## src/rtl/calc_result_bcd.sv

```systemverilog
// Sequential double-dabble binary-to-BCD converter with start/busy/done handshake.
// Optional two's-complement input handling is enabled by defining NEG_SIGN_EN.
module calc_result_bcd #(
  parameter int unsigned WIDTH  = 16,
  parameter int unsigned DIGITS = 5
) (
  input  logic                  clk,
  input  logic                  rst,
  input  logic                  start,
  input  logic [WIDTH-1:0]      bin_in,
  input  logic                  err_in,
  output logic [4*DIGITS-1:0]   bcd_out,
  output logic                  err_out,
  output logic                  neg_out,
  output logic                  busy,
  output logic                  done
);

  localparam int unsigned BCD_W = 4 * DIGITS;
  localparam int unsigned CNT_W = $clog2(WIDTH + 1);

  typedef enum logic [1:0] {
    IDLE = 2'd0,
    CONV = 2'd1,
    DONE = 2'd2
  } state_t;

  state_t             state_q, state_d;
  logic [WIDTH-1:0]   shift_q, shift_d;
  logic [BCD_W-1:0]   scratch_q, scratch_d;
  logic [BCD_W-1:0]   adj_c;
  logic [CNT_W-1:0]   cnt_q, cnt_d;
  logic               err_cap_q, err_cap_d;
  logic [BCD_W-1:0]   bcd_q, bcd_d;
  logic               err_q, err_d;
  logic               busy_q, busy_d;
  logic               done_q, done_d;
  logic [WIDTH-1:0]   mag_c;

`ifdef NEG_SIGN_EN
  logic               neg_cap_q, neg_cap_d;
  logic               neg_q, neg_d;

  // Convert the magnitude; the sign is carried separately to neg_out.
  assign mag_c   = bin_in[WIDTH-1] ? (~bin_in + WIDTH'(1)) : bin_in;
  assign neg_out = neg_q;
`else
  assign mag_c   = bin_in;
  assign neg_out = 1'b0;
`endif

  assign bcd_out = bcd_q;
  assign err_out = err_q;
  assign busy    = busy_q;
  assign done    = done_q;

  // Add-3 correction on every scratch digit that would overflow on doubling.
  always_comb begin
    adj_c = scratch_q;
    for (int i = 0; i < int'(DIGITS); i++) begin
      if (scratch_q[4*i +: 4] >= 4'd5) begin
        adj_c[4*i +: 4] = scratch_q[4*i +: 4] + 4'd3;
      end
    end
  end

  always_comb begin
    state_d   = state_q;
    shift_d   = shift_q;
    scratch_d = scratch_q;
    cnt_d     = cnt_q;
    err_cap_d = err_cap_q;
    bcd_d     = bcd_q;
    err_d     = err_q;
    busy_d    = busy_q;
    done_d    = 1'b0;
`ifdef NEG_SIGN_EN
    neg_cap_d = neg_cap_q;
    neg_d     = neg_q;
`endif

    unique case (state_q)
      IDLE: begin
        busy_d = 1'b0;
        if (start) begin
          shift_d   = mag_c;
          scratch_d = '0;
          cnt_d     = CNT_W'(WIDTH);
          err_cap_d = err_in;
`ifdef NEG_SIGN_EN
          neg_cap_d = bin_in[WIDTH-1];
`endif
          busy_d    = 1'b1;
          state_d   = CONV;
        end
      end
      CONV: begin
        scratch_d = {adj_c[BCD_W-2:0], shift_q[WIDTH-1]};
        shift_d   = {shift_q[WIDTH-2:0], 1'b0};
        cnt_d     = cnt_q - CNT_W'(1);
        if (cnt_q == CNT_W'(1)) begin
          busy_d  = 1'b0;
          state_d = DONE;
        end
      end
      DONE: begin
        // Only completed digits ever reach the output register.
        bcd_d   = err_cap_q ? {BCD_W{1'b1}} : scratch_q;
        err_d   = err_cap_q;
`ifdef NEG_SIGN_EN
        neg_d   = neg_cap_q;
`endif
        done_d  = 1'b1;
        state_d = IDLE;
      end
      default: begin
        busy_d  = 1'b0;
        state_d = IDLE;
      end
    endcase
  end

  always_ff @(posedge clk or posedge rst) begin
    if (rst) begin
      state_q   <= IDLE;
      shift_q   <= '0;
      scratch_q <= '0;
      cnt_q     <= '0;
      err_cap_q <= 1'b0;
      bcd_q     <= '0;
      err_q     <= 1'b0;
      busy_q    <= 1'b0;
      done_q    <= 1'b0;
    end else begin
      state_q   <= state_d;
      shift_q   <= shift_d;
      scratch_q <= scratch_d;
      cnt_q     <= cnt_d;
      err_cap_q <= err_cap_d;
      bcd_q     <= bcd_d;
      err_q     <= err_d;
      busy_q    <= busy_d;
      done_q    <= done_d;
    end
  end

`ifdef NEG_SIGN_EN
  always_ff @(posedge clk or posedge rst) begin
    if (rst) begin
      neg_cap_q <= 1'b0;
      neg_q     <= 1'b0;
    end else begin
      neg_cap_q <= neg_cap_d;
      neg_q     <= neg_d;
    end
  end
`endif

endmodule

```

## config.mk

```make
export PLATFORM = ihp-sg13g2
export DESIGN_NAME = calc_result_bcd
export DESIGN_NICKNAME = d
export VERILOG_FILES = /design/src/rtl/calc_result_bcd.sv
export SDC_FILE = /design/constraint.sdc
export NUM_CORES = 1
export LEC_CHECK = 0
export BUFFER_PORTS_ARGS = -buffer_cell sg13g2_buf_2
export CORE_MARGIN = 17
export CORE_UTILIZATION = 35
export CTS_CLUSTER_DIAMETER = 120
export DETAILED_ROUTE_END_ITERATION = 12
export PLACE_DENSITY = 0.65
export SLEW_MARGIN = 20
export SYNTH_ARGS = -nofsm -noshare
export SYNTH_HDL_FRONTEND = slang
export SYNTH_SLANG_ARGS = --single-unit
```

## constraint.sdc

```tcl
create_clock -name clk -period 2.16 [get_ports clk]
set_input_delay 0.432 -clock clk [delete_from_list [all_inputs] [get_ports clk]]
set_output_delay 0.432 -clock clk [all_outputs]
set_load 0.005 [all_outputs]
```

=== Yosys cells after proc, flatten, opt, wreduce, memory -nomap -nowiden ===
Index checks and enable logic that the tools add are counted.

* Bits in registers: 67
* Bits of input ports: 20
* Output and inout port bits: 24
* Word-level logic and storage cells: 51

* $add $sub $neg: 6
* $lt $le $gt $ge: 5
* Eq/ne operators: 5
* Muxes and demuxes: 19
* Bitwise operators: 1
* Reduce and logical (&&, ||, !) cells: 6

{| class="wikitable"
|+ Operator list
! kind !! count
|-
| 20-bit 2-to-1 mux || 2
|-
| 20-bit one-hot mux with 2 select lines || 1
|-
| 16-bit one-hot mux with 2 select lines || 1
|-
| 4-bit by 3-bit >= comparator with 1-bit output (second input constant) || 5
|-
| 4-bit by 2-bit adder with 4-bit output (second input constant) || 4
|-
| 16-bit 2-to-1 mux || 1
|-
| 4-bit 2-to-1 mux || 4
|-
| 5-bit one-hot mux with 2 select lines || 1
|-
| 2-bit AND reduction || 4
|-
| 5-bit by 1-bit equality test with 1-bit output (second input constant) || 1
|-
| 5-bit 2-to-1 mux || 1
|-
| 5-bit by 1-bit subtractor with 5-bit output (second input constant) || 1
|-
| 2-bit 2-to-1 mux || 2
|-
| 2-bit != test (second input constant) || 2
|-
| 2-bit one-hot mux with 2 select lines || 1
|-
| 3-bit by 2-bit adder with 3-bit output (second input constant) || 1
|-
| 1-bit 2-to-1 mux || 3
|-
| 3-bit 2-to-1 mux || 1
|-
| 1-bit one-hot mux with 3 select lines || 1
|-
| 2-bit by 1-bit equality test with 1-bit output (second input constant) || 1
|-
| 2-bit equality test (second input constant) || 1
|-
| 2-bit zero test || 1
|-
| 2-bit nonzero test || 1
|-
| 1-bit inverter || 1
|}

=== Longest topological paths before layout ===
Gate-level depths: netlist of the first run.

* Word-level depth: 3
* Depth in mapped cells: 7
* Depth with buffers taken out: 4

=== Worst setup path after synthesis of the first run ===
Ideal clock, no wire load.

* Path kind: input -> register
* From: in start
* To: reg shift_q[15]
* Library setup time: 122 ps
* Arrival: 870 ps
* Required time: 2038 ps
* Slack: 1168 ps
* Cell stages on the path: 4
* Cell sequence: o21ai_1 buf_4 buf_8 mux2_1

* Word-level cells in the longest chain between the ends: 2

{| class="wikitable"
|+ Ends and longest elaborated chain
! item !! line !! RTL
|-
| from (decl) || 9 || <nowiki>input logic start,</nowiki>
|-
| 2-bit != test (no source line) || - ||
|-
| 2-bit AND reduction (no source line) || - ||
|-
| to (signal assigned) || 136 || <nowiki>shift_q <= shift_d;</nowiki>
|-
| to (decl) || 29 || <nowiki>logic [WIDTH-1:0] shift_q, shift_d;</nowiki>
|}

No other way between the ends.
A chain may end at the register's enable or synchronous reset.

=== Worst setup path after layout of the first run ===
* From: reg state_q[0]
* To: reg scratch_q[17]

* Word-level cells in the longest chain between the ends: 3
* Elaborated cells on any way between the ends: 6
* Classes of those cells: eq/ne: 2; mux: 1; reduce/logical: 3

{| class="wikitable"
|+ Ends and longest elaborated chain
! item !! line !! RTL
|-
| from (decl) || 28 || <nowiki>state_t state_q, state_d;</nowiki>
|-
| from (signal assigned) || 135 || <nowiki>state_q <= state_d;</nowiki>
|-
| 2-bit by 1-bit equality test with 1-bit output or 2-bit zero test (tied branches) || 82 || <nowiki>unique case (state_q)</nowiki>
|-
| 2-bit nonzero test (no source line) or 2-bit != test (tied branches) || - ||
|-
| 2-bit AND reduction (no source line) || - ||
|-
| to (signal assigned) || 137 || <nowiki>scratch_q <= scratch_d;</nowiki>
|-
| to (decl) || 30 || <nowiki>logic [BCD_W-1:0] scratch_q, scratch_d;</nowiki>
|}

Parallel ways exist; a longest one is shown, timed or not.

==> results of run 1 <==
## worst max-delay path by stage
stage / start / endpoint / slack [ps] / cells past startpoint
after floorplan: rst / bcd_out[0] / 350 / 1
after global placement: rst / shift_q[9] / 840 / 4
after detailed placement: start / scratch_q[17] / 830 / 6
after CTS: state_q[0] / shift_q[12] / 880 / 6
after global routing: state_q[0] / scratch_q[18] / 750 / 6
final: state_q[0] / scratch_q[17] / 870 / 6
## state kept, by name, indices dropped and copies added (netlist names)
| name | count |
|---|---|
| scratch_q | 20 |
| cnt_q | 5 |
| bcd_out | 20 |
| shift_q | 16 |
| err_cap_q | 1 |
| busy | 1 |
| state_q | 2 |
| err_out | 1 |
| done | 1 |
## power by group through the flow
stage | Sequential (mW) | Combinational [mW] | Clock (mW)
floorplan | 2.67 | 0.817 | 0
global placement | 2.72 | 1.04 | 0
detailed placement | 2.74 | 1.07 | 0
CTS | 2.73 | 1.08 | 0.951
global route | 2.78 | 1.22 | 1.01
finish | 2.72 | 1.06 | 0.928
## layout make-up
cell class                      count  area, µm²
Clock buffer                       17        392
Clock inverter                     13       70.8
Fill cell                        1002       9400
Inverter                           37        201
Multi-Input combinational cell    220       2030
Sequential cell                    67       3280
Tie cell                            1       7.26
Timing Repair Buffer               80        659
## routing by layer
layer   share of wire  up-vias  global-route usage
Metal3           0.47       29              0.0879
Metal5              0        -                   0
Metal4         0.0096        0                   0
Metal2           0.52     1145               0.126
Metal1              -     1391                   -
## synth_stat cells, types with 6 or more instances
| master | number |
|---|---|
| a21oi_1 | 36 |
| a22oi_1 | 21 |
| and2_1 | 14 |
| buf_2 | 6 |
| buf_4 | 6 |
| dfrbpq_1 | 67 |
| inv_1 | 37 |
| nand2_1 | 32 |
| nand3_1 | 6 |
| nor2_1 | 14 |
| nor3_1 | 29 |
| o21ai_1 | 40 |
## critical path, stage by stage (launching register included)
cell and delay (ps):
dfrbpq_1 240, buf_1 160, o21ai_1 240, buf_2 180, buf_1 180, o21ai_1 100
o21ai_1 50
## stage by stage
step,hold slack (ps),std cells
after floorplan,262,346
after global placement,271,405
after detailed placement,276,405
after CTS,282,435
after global routing,265,435
final,282,435
## logic make-up after synthesis
kind of cell | count (synthesis)
AOI/OAI and AO/OA | 99
other | 1
muxes | 4
buffers and inverters | 58
DFF | 67
xor gates and xnor gates | 4
and+or+nand+nor | 113
## cells in the final DEF (no fill, tap or decap), types with 5 or more instances in the layout
master / synthesis / final
buf_8: 5 / 16
a22oi_1: 21 / 21
o21ai_1: 40 / 40
and2_1: 14 / 14
nand2_1: 32 / 32
nor3_1: 29 / 29
buf_2: 6 / 43
nand3_1: 6 / 6
buf_1: 3 / 37
nor2_1: 14 / 14
or2_1: 5 / 5
a21oi_1: 36 / 36
inv_1: 37 / 50
dfrbpq_1: 67 / 67
==> out/qor.yml, run 1 <==
run_status:
  status: "finished, violations left"
  violations: "max-fanout violations"
timing:
  finalHoldViolCount: 0
  relSlewSlack: 0.907
  max_freq_ghz: 0.778
  setup_viol: 0
  min_period_over_period: 0.595
  finalSetupTns_ps: 0
  skew_ps: 2.40
  layout_setup_ws_ps: 875
  slew_viol_final: 0
  min_period_ps: 1290
  drv_fanout: 1
  rsz0062_at_grt: "no"
  tightest_slew_ps: 234
power:
  total_power_mw: 4.71
  leakage_nw: 620
  switching_power_mw: 1.18
  ir_drop_uv: 5750
  combPwrFrac: 0.226
  p_clk_frac: 0.197
  p_int_mw: 3.52
  switching_share: 0.252
  power_per_cell_area_nw_per_um2: 709
  seqPwrFrac: 0.577
global_route:
  grt_pass1_vias: 2641
  grt_overflow_total: 0
  grt_max_degree: 17
  antenna_found_initial: 0
  grt_usage: 0.0524
  grt_pass1_wl_mm: 16.1
logic_synthesis:
  ys.flop_type: "dfrbpq_1"
  synth_xor_area_frac: 0.00993
  yosysTopAreaCellShare: 0.561
  syn_avg_cell_area_um2: 16.9
  yosys.area_share.simple: 0.164
  synth_comb_area_leader: "simple AND/OR/NAND/NOR gates"
  synth-seq-cells: 67
  yosys-top-cells-area: "dfrbpq_1 (56%), o21ai_1 (6.2%), a21oi_1 (5.6%)"
  synth_cells: 346
  synth_area_um2: 5850
  synthMuxAreaShare: 0.0124
  ys_seq_area_frac: 0.561
  synth_area_leader_cell: "dfrbpq_1"
  synth.net_count: 366
  synth-warning-count: 1
  synth-compound-area-share: 0.161
  ys_types: 27
floorplan:
  rows: 33
  die_width_um: 163
  initial_utilization: 0.365
  die_area_um2: 26700
  pin_count: 44
  die_h_um: 163
  coreArea_um2: 16000
  tapCellCount: 0
final_layout:
  fin_util: 0.414
  drive_gt1_frac: 0.143
  fin_nets: 444
  syn_to_final_growth_pct: 13.6
  fin_area_um2: 6640
  num_antenna_cells: 0
drt:
  dr_wl_metal4_um: 92
  wl_metal3_mm: 4.48
  drc: 0
  drt-wirelength-per-cell_um: 22.1
  drt_iter0_markers: 132
  viasPerCell: 5.90
  vias: 2565
  metal2_length_mm: 5.03
  wirelength_mm: 9.60
  dr.pass1.iters: 4
  final_antenna_net_count: 0
run:
  maxCapViolations: 0
clock_network:
  cts_sinks: 67
  ctsLongestPathBuffers: 2
  cts-hold-fix-buffers: 0
  cts_root_buffer: "buf_4"
  htreeDepth: 4
  cts_made_buffers: 17
  ctsResizeCount: 0
  worstSkewPairLatency_ps: 330
  clk_pin_slew_ps: 30
  cts_setup_buffers: 0
  cts_tree: "done"
worst_setup_path:
  worstPathArrival_ps: 1480
  required_ps: 2360
  endpoint_kind: "flip-flop"
  r2r_slack_ps: 870
  timing.rr.end: "scratch_q[17]"
  crit_fanout: 8
  r2r-start: "state_q[0]"
  r2r_cells: 6
  crit_type: "flip-flop to flip-flop"
  cp-start-kind: "flip-flop"
min_path:
  min-delay-start: "shift_q[13]"
  hp-class: "flip-flop to flip-flop"
  whs_endpoint: "shift_q[13]"
  holdPathStages: 2
place:
  portBuffers: 42
  place_congestion: 0.474
  dpl_cell_area_um2: 6180
  dp_hpwl_mm: 7.08
  place_ws_ps: 825
Note: power is estimated with default switching activity, not from simulation.
==> run 2: changes to the inputs <==
ABC_AREA = 1   (was not set)
clock period = 1.3 ns   (was 2.16 ns; I/O delays follow)
==> out/qor.yml, run 2 <==
run:
  maxCapViolations: 0
logic_synthesis:
  ys.flop_type: "dfrbpq_1"
  synth_area_leader_cell: "dfrbpq_1"
  yosys-top-cells-area: "dfrbpq_1 (58%), nand2_1 (8.5%), a22oi_1 (6.7%)"
  ys_top_cells_by_count: "dfrbpq_1 (67), nand2_1 (67), inv_1 (64)"
  ys_seq_area_frac: 0.577
  synth-seq-cells: 67
  syn_avg_cell_area_um2: 16.5
  synth_area_um2: 5690
  yosysTopAreaCellShare: 0.577
  ys_types: 24
  synth_cells: 345
  synth-warning-count: 1
  synth.net_count: 365
clock_network:
  cts-hold-fix-buffers: 0
  htreeDepth: 4
  cts_setup_buffers: 0
  clk_pin_slew_ps: 30
  cts_tree: "done"
  ctsResizeCount: 0
  cts_root_buffer: "buf_4"
  cts_made_buffers: 17
  cts_sinks: 67
  worstSkewPairLatency_ps: 330
  ctsLongestPathBuffers: 2
place:
  dp_hpwl_mm: 7.34
  place_congestion: 0.502
  portBuffers: 42
  dpl_cell_area_um2: 6110
final_layout:
  fin_nets: 447
  final_cell_mix: "inv_1 (76), nand2_1 (67), dfrbpq_1 (67), buf_2 (49), a22oi_1 (35)"
  num_antenna_cells: 0
  syn_to_final_growth_pct: 15.4
  final_common_cell: "inv_1"
  fillers: 1012
  drive_gt1_frac: 0.194
  fin_area_um2: 6570
  regArea_um2: 3280
  multiInputGateArea_um2: 1710
drt:
  vias: 2490
  viasPerCell: 5.68
  dr.pass1.iters: 4
  drt_iter0_markers: 117
  final_antenna_net_count: 0
  drc: 0
  drt-wirelength-per-cell_um: 22.2
  wirelength_mm: 9.72
timing:
  skew_ps: 2.93
  relSlewSlack: 0.907
  finalSetupTns_ps: 0
  setup_viol: 0
  drv_fanout: 1
  min_period_ps: 1040
  rsz0062_at_grt: "no"
  max_freq_ghz: 0.958
  tightest_slew_ps: 234
  finalHoldViolCount: 0
  slew_viol_final: 0
  min_period_over_period: 0.803
floorplan:
  die_h_um: 162
  rows: 33
  initial_utilization: 0.359
  pin_count: 44
  coreArea_um2: 15900
  die_area_um2: 26100
  tapCellCount: 0
  die_width_um: 162
power:
  power_per_cell_area_nw_per_um2: 1250
  leakage_nw: 611
  ir_drop_uv: 18700
global_route:
  grt_max_degree: 17
  grt_overflow_total: 0
  grt_pass1_wl_mm: 16.0
  antenna_found_initial: 0
  grt_pass1_vias: 2652
  grt_usage: 0.0544
run_status:
  status: "finished, violations left"
  violations: "max-fanout violations"
worst_setup_path:
  crit_fanout: 8
  worstPathArrival_ps: 1240
  required_ps: 1500
  crit_type: "flip-flop to flip-flop"
  endpoint_kind: "flip-flop"
  cp-start-kind: "flip-flop"
min_path:
  hp-class: "input port to flip-flop"
run 2: per-stage QoR:
step	cells	power (mW)	hold slack [ps]	setup WS, ps	utilization
3_5_place_dp	408	6.69	281	194	0.385
4_1_cts	438	8.27	109	266	0.414
3_3_place_gp	408	6.61	278	233	0.385
5_1_grt	438	8.76	94.6	151	0.414
6_report	438	8.22	121	256	0.414
2_1_floorplan	345	6.18	267	252	-
run 2: logic make-up (layout without fill, tap and decap cells):
| group | Yosys count | after routing | share of synthesized area |
|---|---|---|---|
| flip-flops | 67 | 67 | 0.577 |
| buffers and inverters | 88 | 181 | 0.121 |
| AND/OR/NAND/NOR | 97 | 97 | 0.136 |
| multiplexers | 1 | 1 | 0.00319 |
| other | 1 | 1 | 0.00128 |
| AO/OA/AOI/OAI | 86 | 86 | 0.149 |
| XOR/XNOR | 5 | 5 | 0.0128 |
run 2: final cells by class:
| class | instances | share of cell area |
|---|---|---|
| clock buffers | 17 | 0.0597 |
| clock inverters | 13 | 0.0108 |
| inverters | 72 | 0.0649 |
| multi-input cells | 189 | 0.261 |
| flip-flops and latches | 67 | 0.500 |
| tie cells | 1 | 0.00110 |
| repair buffers | 79 | 0.103 |
run 2: where the power goes:
group	switching, mW	total (mW)	internal (mW)
registers	0.341	4.42	4.08
clock network	0.591	1.55	0.956
logic	1.33	2.25	0.926
total	2.26	8.22	5.96
run 2: metal layers:
| layer | vias to the layer above | routed length [µm] | track usage |
|---|---|---|---|
| Metal3 | 32 | 4710 | 0.0947 |
| Metal1 | 1345 | - | - |
| Metal4 | 2 | 115 | 0 |
| Metal5 | - | 3 | 0 |
| Metal2 | 1111 | 4890 | 0.126 |
run 2: worst paths after layout:
path,start,end,cells after the start,slack (ps)
worst max-delay path,state_q[0],shift_q[1],6,260
worst min-delay path,bin_in[0],shift_q[0],3,120
worst max register to register,state_q[0],shift_q[1],6,260
worst min register to register,state_q[1],state_q[1],1,290
max in group asynchronous,rst,bcd_out[12],4,770
min in group asynchronous,rst,scratch_q[11],2,150
run 2: critical path, stage by stage (launching register included):
cell and delay [ps]:
dfrbpq_1 220, o21ai_1 150, buf_8 120, buf_1 140, buf_1 140, a21oi_1 50
a22oi_1 80
==> run 3: changes to the inputs <==
clock period = 1 ns   (was 1.3 ns; I/O delays follow)
==> out/qor.yml, run 3 (same netlist as run 2, synthesis figures left out) <==
timing:
  max_freq_ghz: 1.08
  setup_viol: 0
  skew_ps: 3.80
  rsz0062_at_grt: "no"
  tightest_slew_ps: 249
  slew_viol_final: 0
  relSlewSlack: 0.901
  finalSetupTns_ps: 0
  drv_fanout: 1
  finalHoldViolCount: 0
  min_period_over_period: 0.923
  min_period_ps: 923
clock_network:
  clk_pin_slew_ps: 30
  cts_sinks: 67
  cts_tree: "done"
  cts-hold-fix-buffers: 0
  cts_root_buffer: "buf_4"
  cts_made_buffers: 17
  worstSkewPairLatency_ps: 330
  htreeDepth: 4
  ctsLongestPathBuffers: 2
final_layout:
  fin_util: 0.424
  multiInputGateArea_um2: 1710
  fin_area_um2: 6720
  syn_to_final_growth_pct: 18.1
  fin_nets: 448
  fillers: 967
  regArea_um2: 3280
  num_antenna_cells: 0
  drive_gt1_frac: 0.219
  final_common_cell: "inv_1"
  final_cell_mix: "inv_1 (76), nand2_1 (67), dfrbpq_1 (67), buf_2 (49), a22oi_1 (35)"
global_route:
  grt_usage: 0.0534
  grt_pass1_wl_mm: 15.7
  use_metal2: 0.128
  grt_pass1_vias: 2670
  grt.busiest_layer: "Metal2"
  grt_max_degree: 17
  grt_overflow_total: 0
  grtUsagemetal3: 0.0901
  antenna_found_initial: 0
  metal4_usage: 0
worst_setup_path:
  crit_type: "flip-flop to flip-flop"
  cp_slowest_cell: "dfrbpq_1"
  endpoint_kind: "flip-flop"
  required_ps: 1200
  crit_fanout: 8
  slowest_delay_ps: 210
  worstPathArrival_ps: 1120
  crit_chain: "o21ai_1 -> buf_8 -> buf_1 -> a21oi_1 -> a22oi_1"
  cp-start-kind: "flip-flop"
  r2r_slack_ps: 80
run_status:
  violations: "max-fanout violations"
  status: "finished, violations left"
place:
  portBuffers: 42
  dpl_cell_area_um2: 6230
  place_congestion: 0.501
  dp_hpwl_mm: 7.26
floorplan:
  die_area_um2: 26100
  rows: 33
  die_h_um: 162
  die_width_um: 162
  tapCellCount: 0
  coreArea_um2: 15900
  pin_count: 44
  initial_utilization: 0.359
drt:
  vias: 2509
  drt_iter0_markers: 136
  viasPerCell: 5.72
  dr.pass1.iters: 4
  drt-wirelength-per-cell_um: 22.3
  drc: 0
  final_antenna_net_count: 0
  wirelength_mm: 9.78
power:
  power_per_cell_area_nw_per_um2: 1610
  switching_share: 0.276
  switching_power_mw: 2.99
  leakage_nw: 613
  seqPwrFrac: 0.530
  p_int_mw: 7.84
  p_clk_frac: 0.187
  ir_drop_uv: 31100
  combPwrFrac: 0.283
min_path:
  hp-class: "input port to flip-flop"
run:
  maxCapViolations: 0
run 3: cell type report:
class                   count  area share
flip-flops and latches     67       0.488
multi-input cells         189       0.255
repair buffers             80       0.123
inverters                  72      0.0634
clock buffers              17      0.0583
clock inverters            13      0.0105
tie cells                   1     0.00108
run 3: per-stage QoR:
step | power (mW) | setup WS (ps) | instances | hold slack [ps]
finish | 10.8 | 76.9 | 439 | 36.5
global route | 11.5 | 6.25 | 439 | 1.76
CTS | 10.9 | 48.5 | 438 | 25.4
detailed placement | 8.81 | 60.3 | 408 | 284
global placement | 8.70 | 83.8 | 408 | 276
floorplan | 8.03 | 11.6 | 345 | 267
run 3: final timing paths:
path,from,to,cells after the start
min,bin_in[0],shift_q[0],3
max reg2reg,state_q[0],shift_q[9],5
min reg2reg,err_out,err_out,2
max,state_q[0],shift_q[9],5
max in group asynchronous,rst,shift_q[10],3
min in group asynchronous,rst,scratch_q[11],2
run 3: critical path: cells and delay by family (launching register included):
family / cells / cell delay (ps)
compound gates: 3 / 300
buf+inv: 2 / 280
flops: 1 / 210
run 3: repair_timing:
| action | 4_1_cts | 5_1_grt |
|---|---|---|
| setup endpoints to repair | 0 | 20 |
| setup buffers | 0 | 1 |
| gates resized for setup | 0 | 1 |
run 3: power by group through the flow:
stage,registers (mW),clock network (mW),logic (mW)
floorplan,5.68,0,2.35
global placement,5.75,0,2.95
detailed placement,5.78,0,3.03
CTS,5.74,2.06,3.06
global route,5.84,2.19,3.48
finish,5.74,2.03,3.06
run 3: routing by layer:
layer / up-vias / share of wire / wire length, µm
Metal1: 1341 / - / -
Metal2: 1133 / 0.52 / 5100
Metal3: 29 / 0.47 / 4590
Metal4: 6 / 0.0088 / 86
Metal5: - / 0.0013 / 13
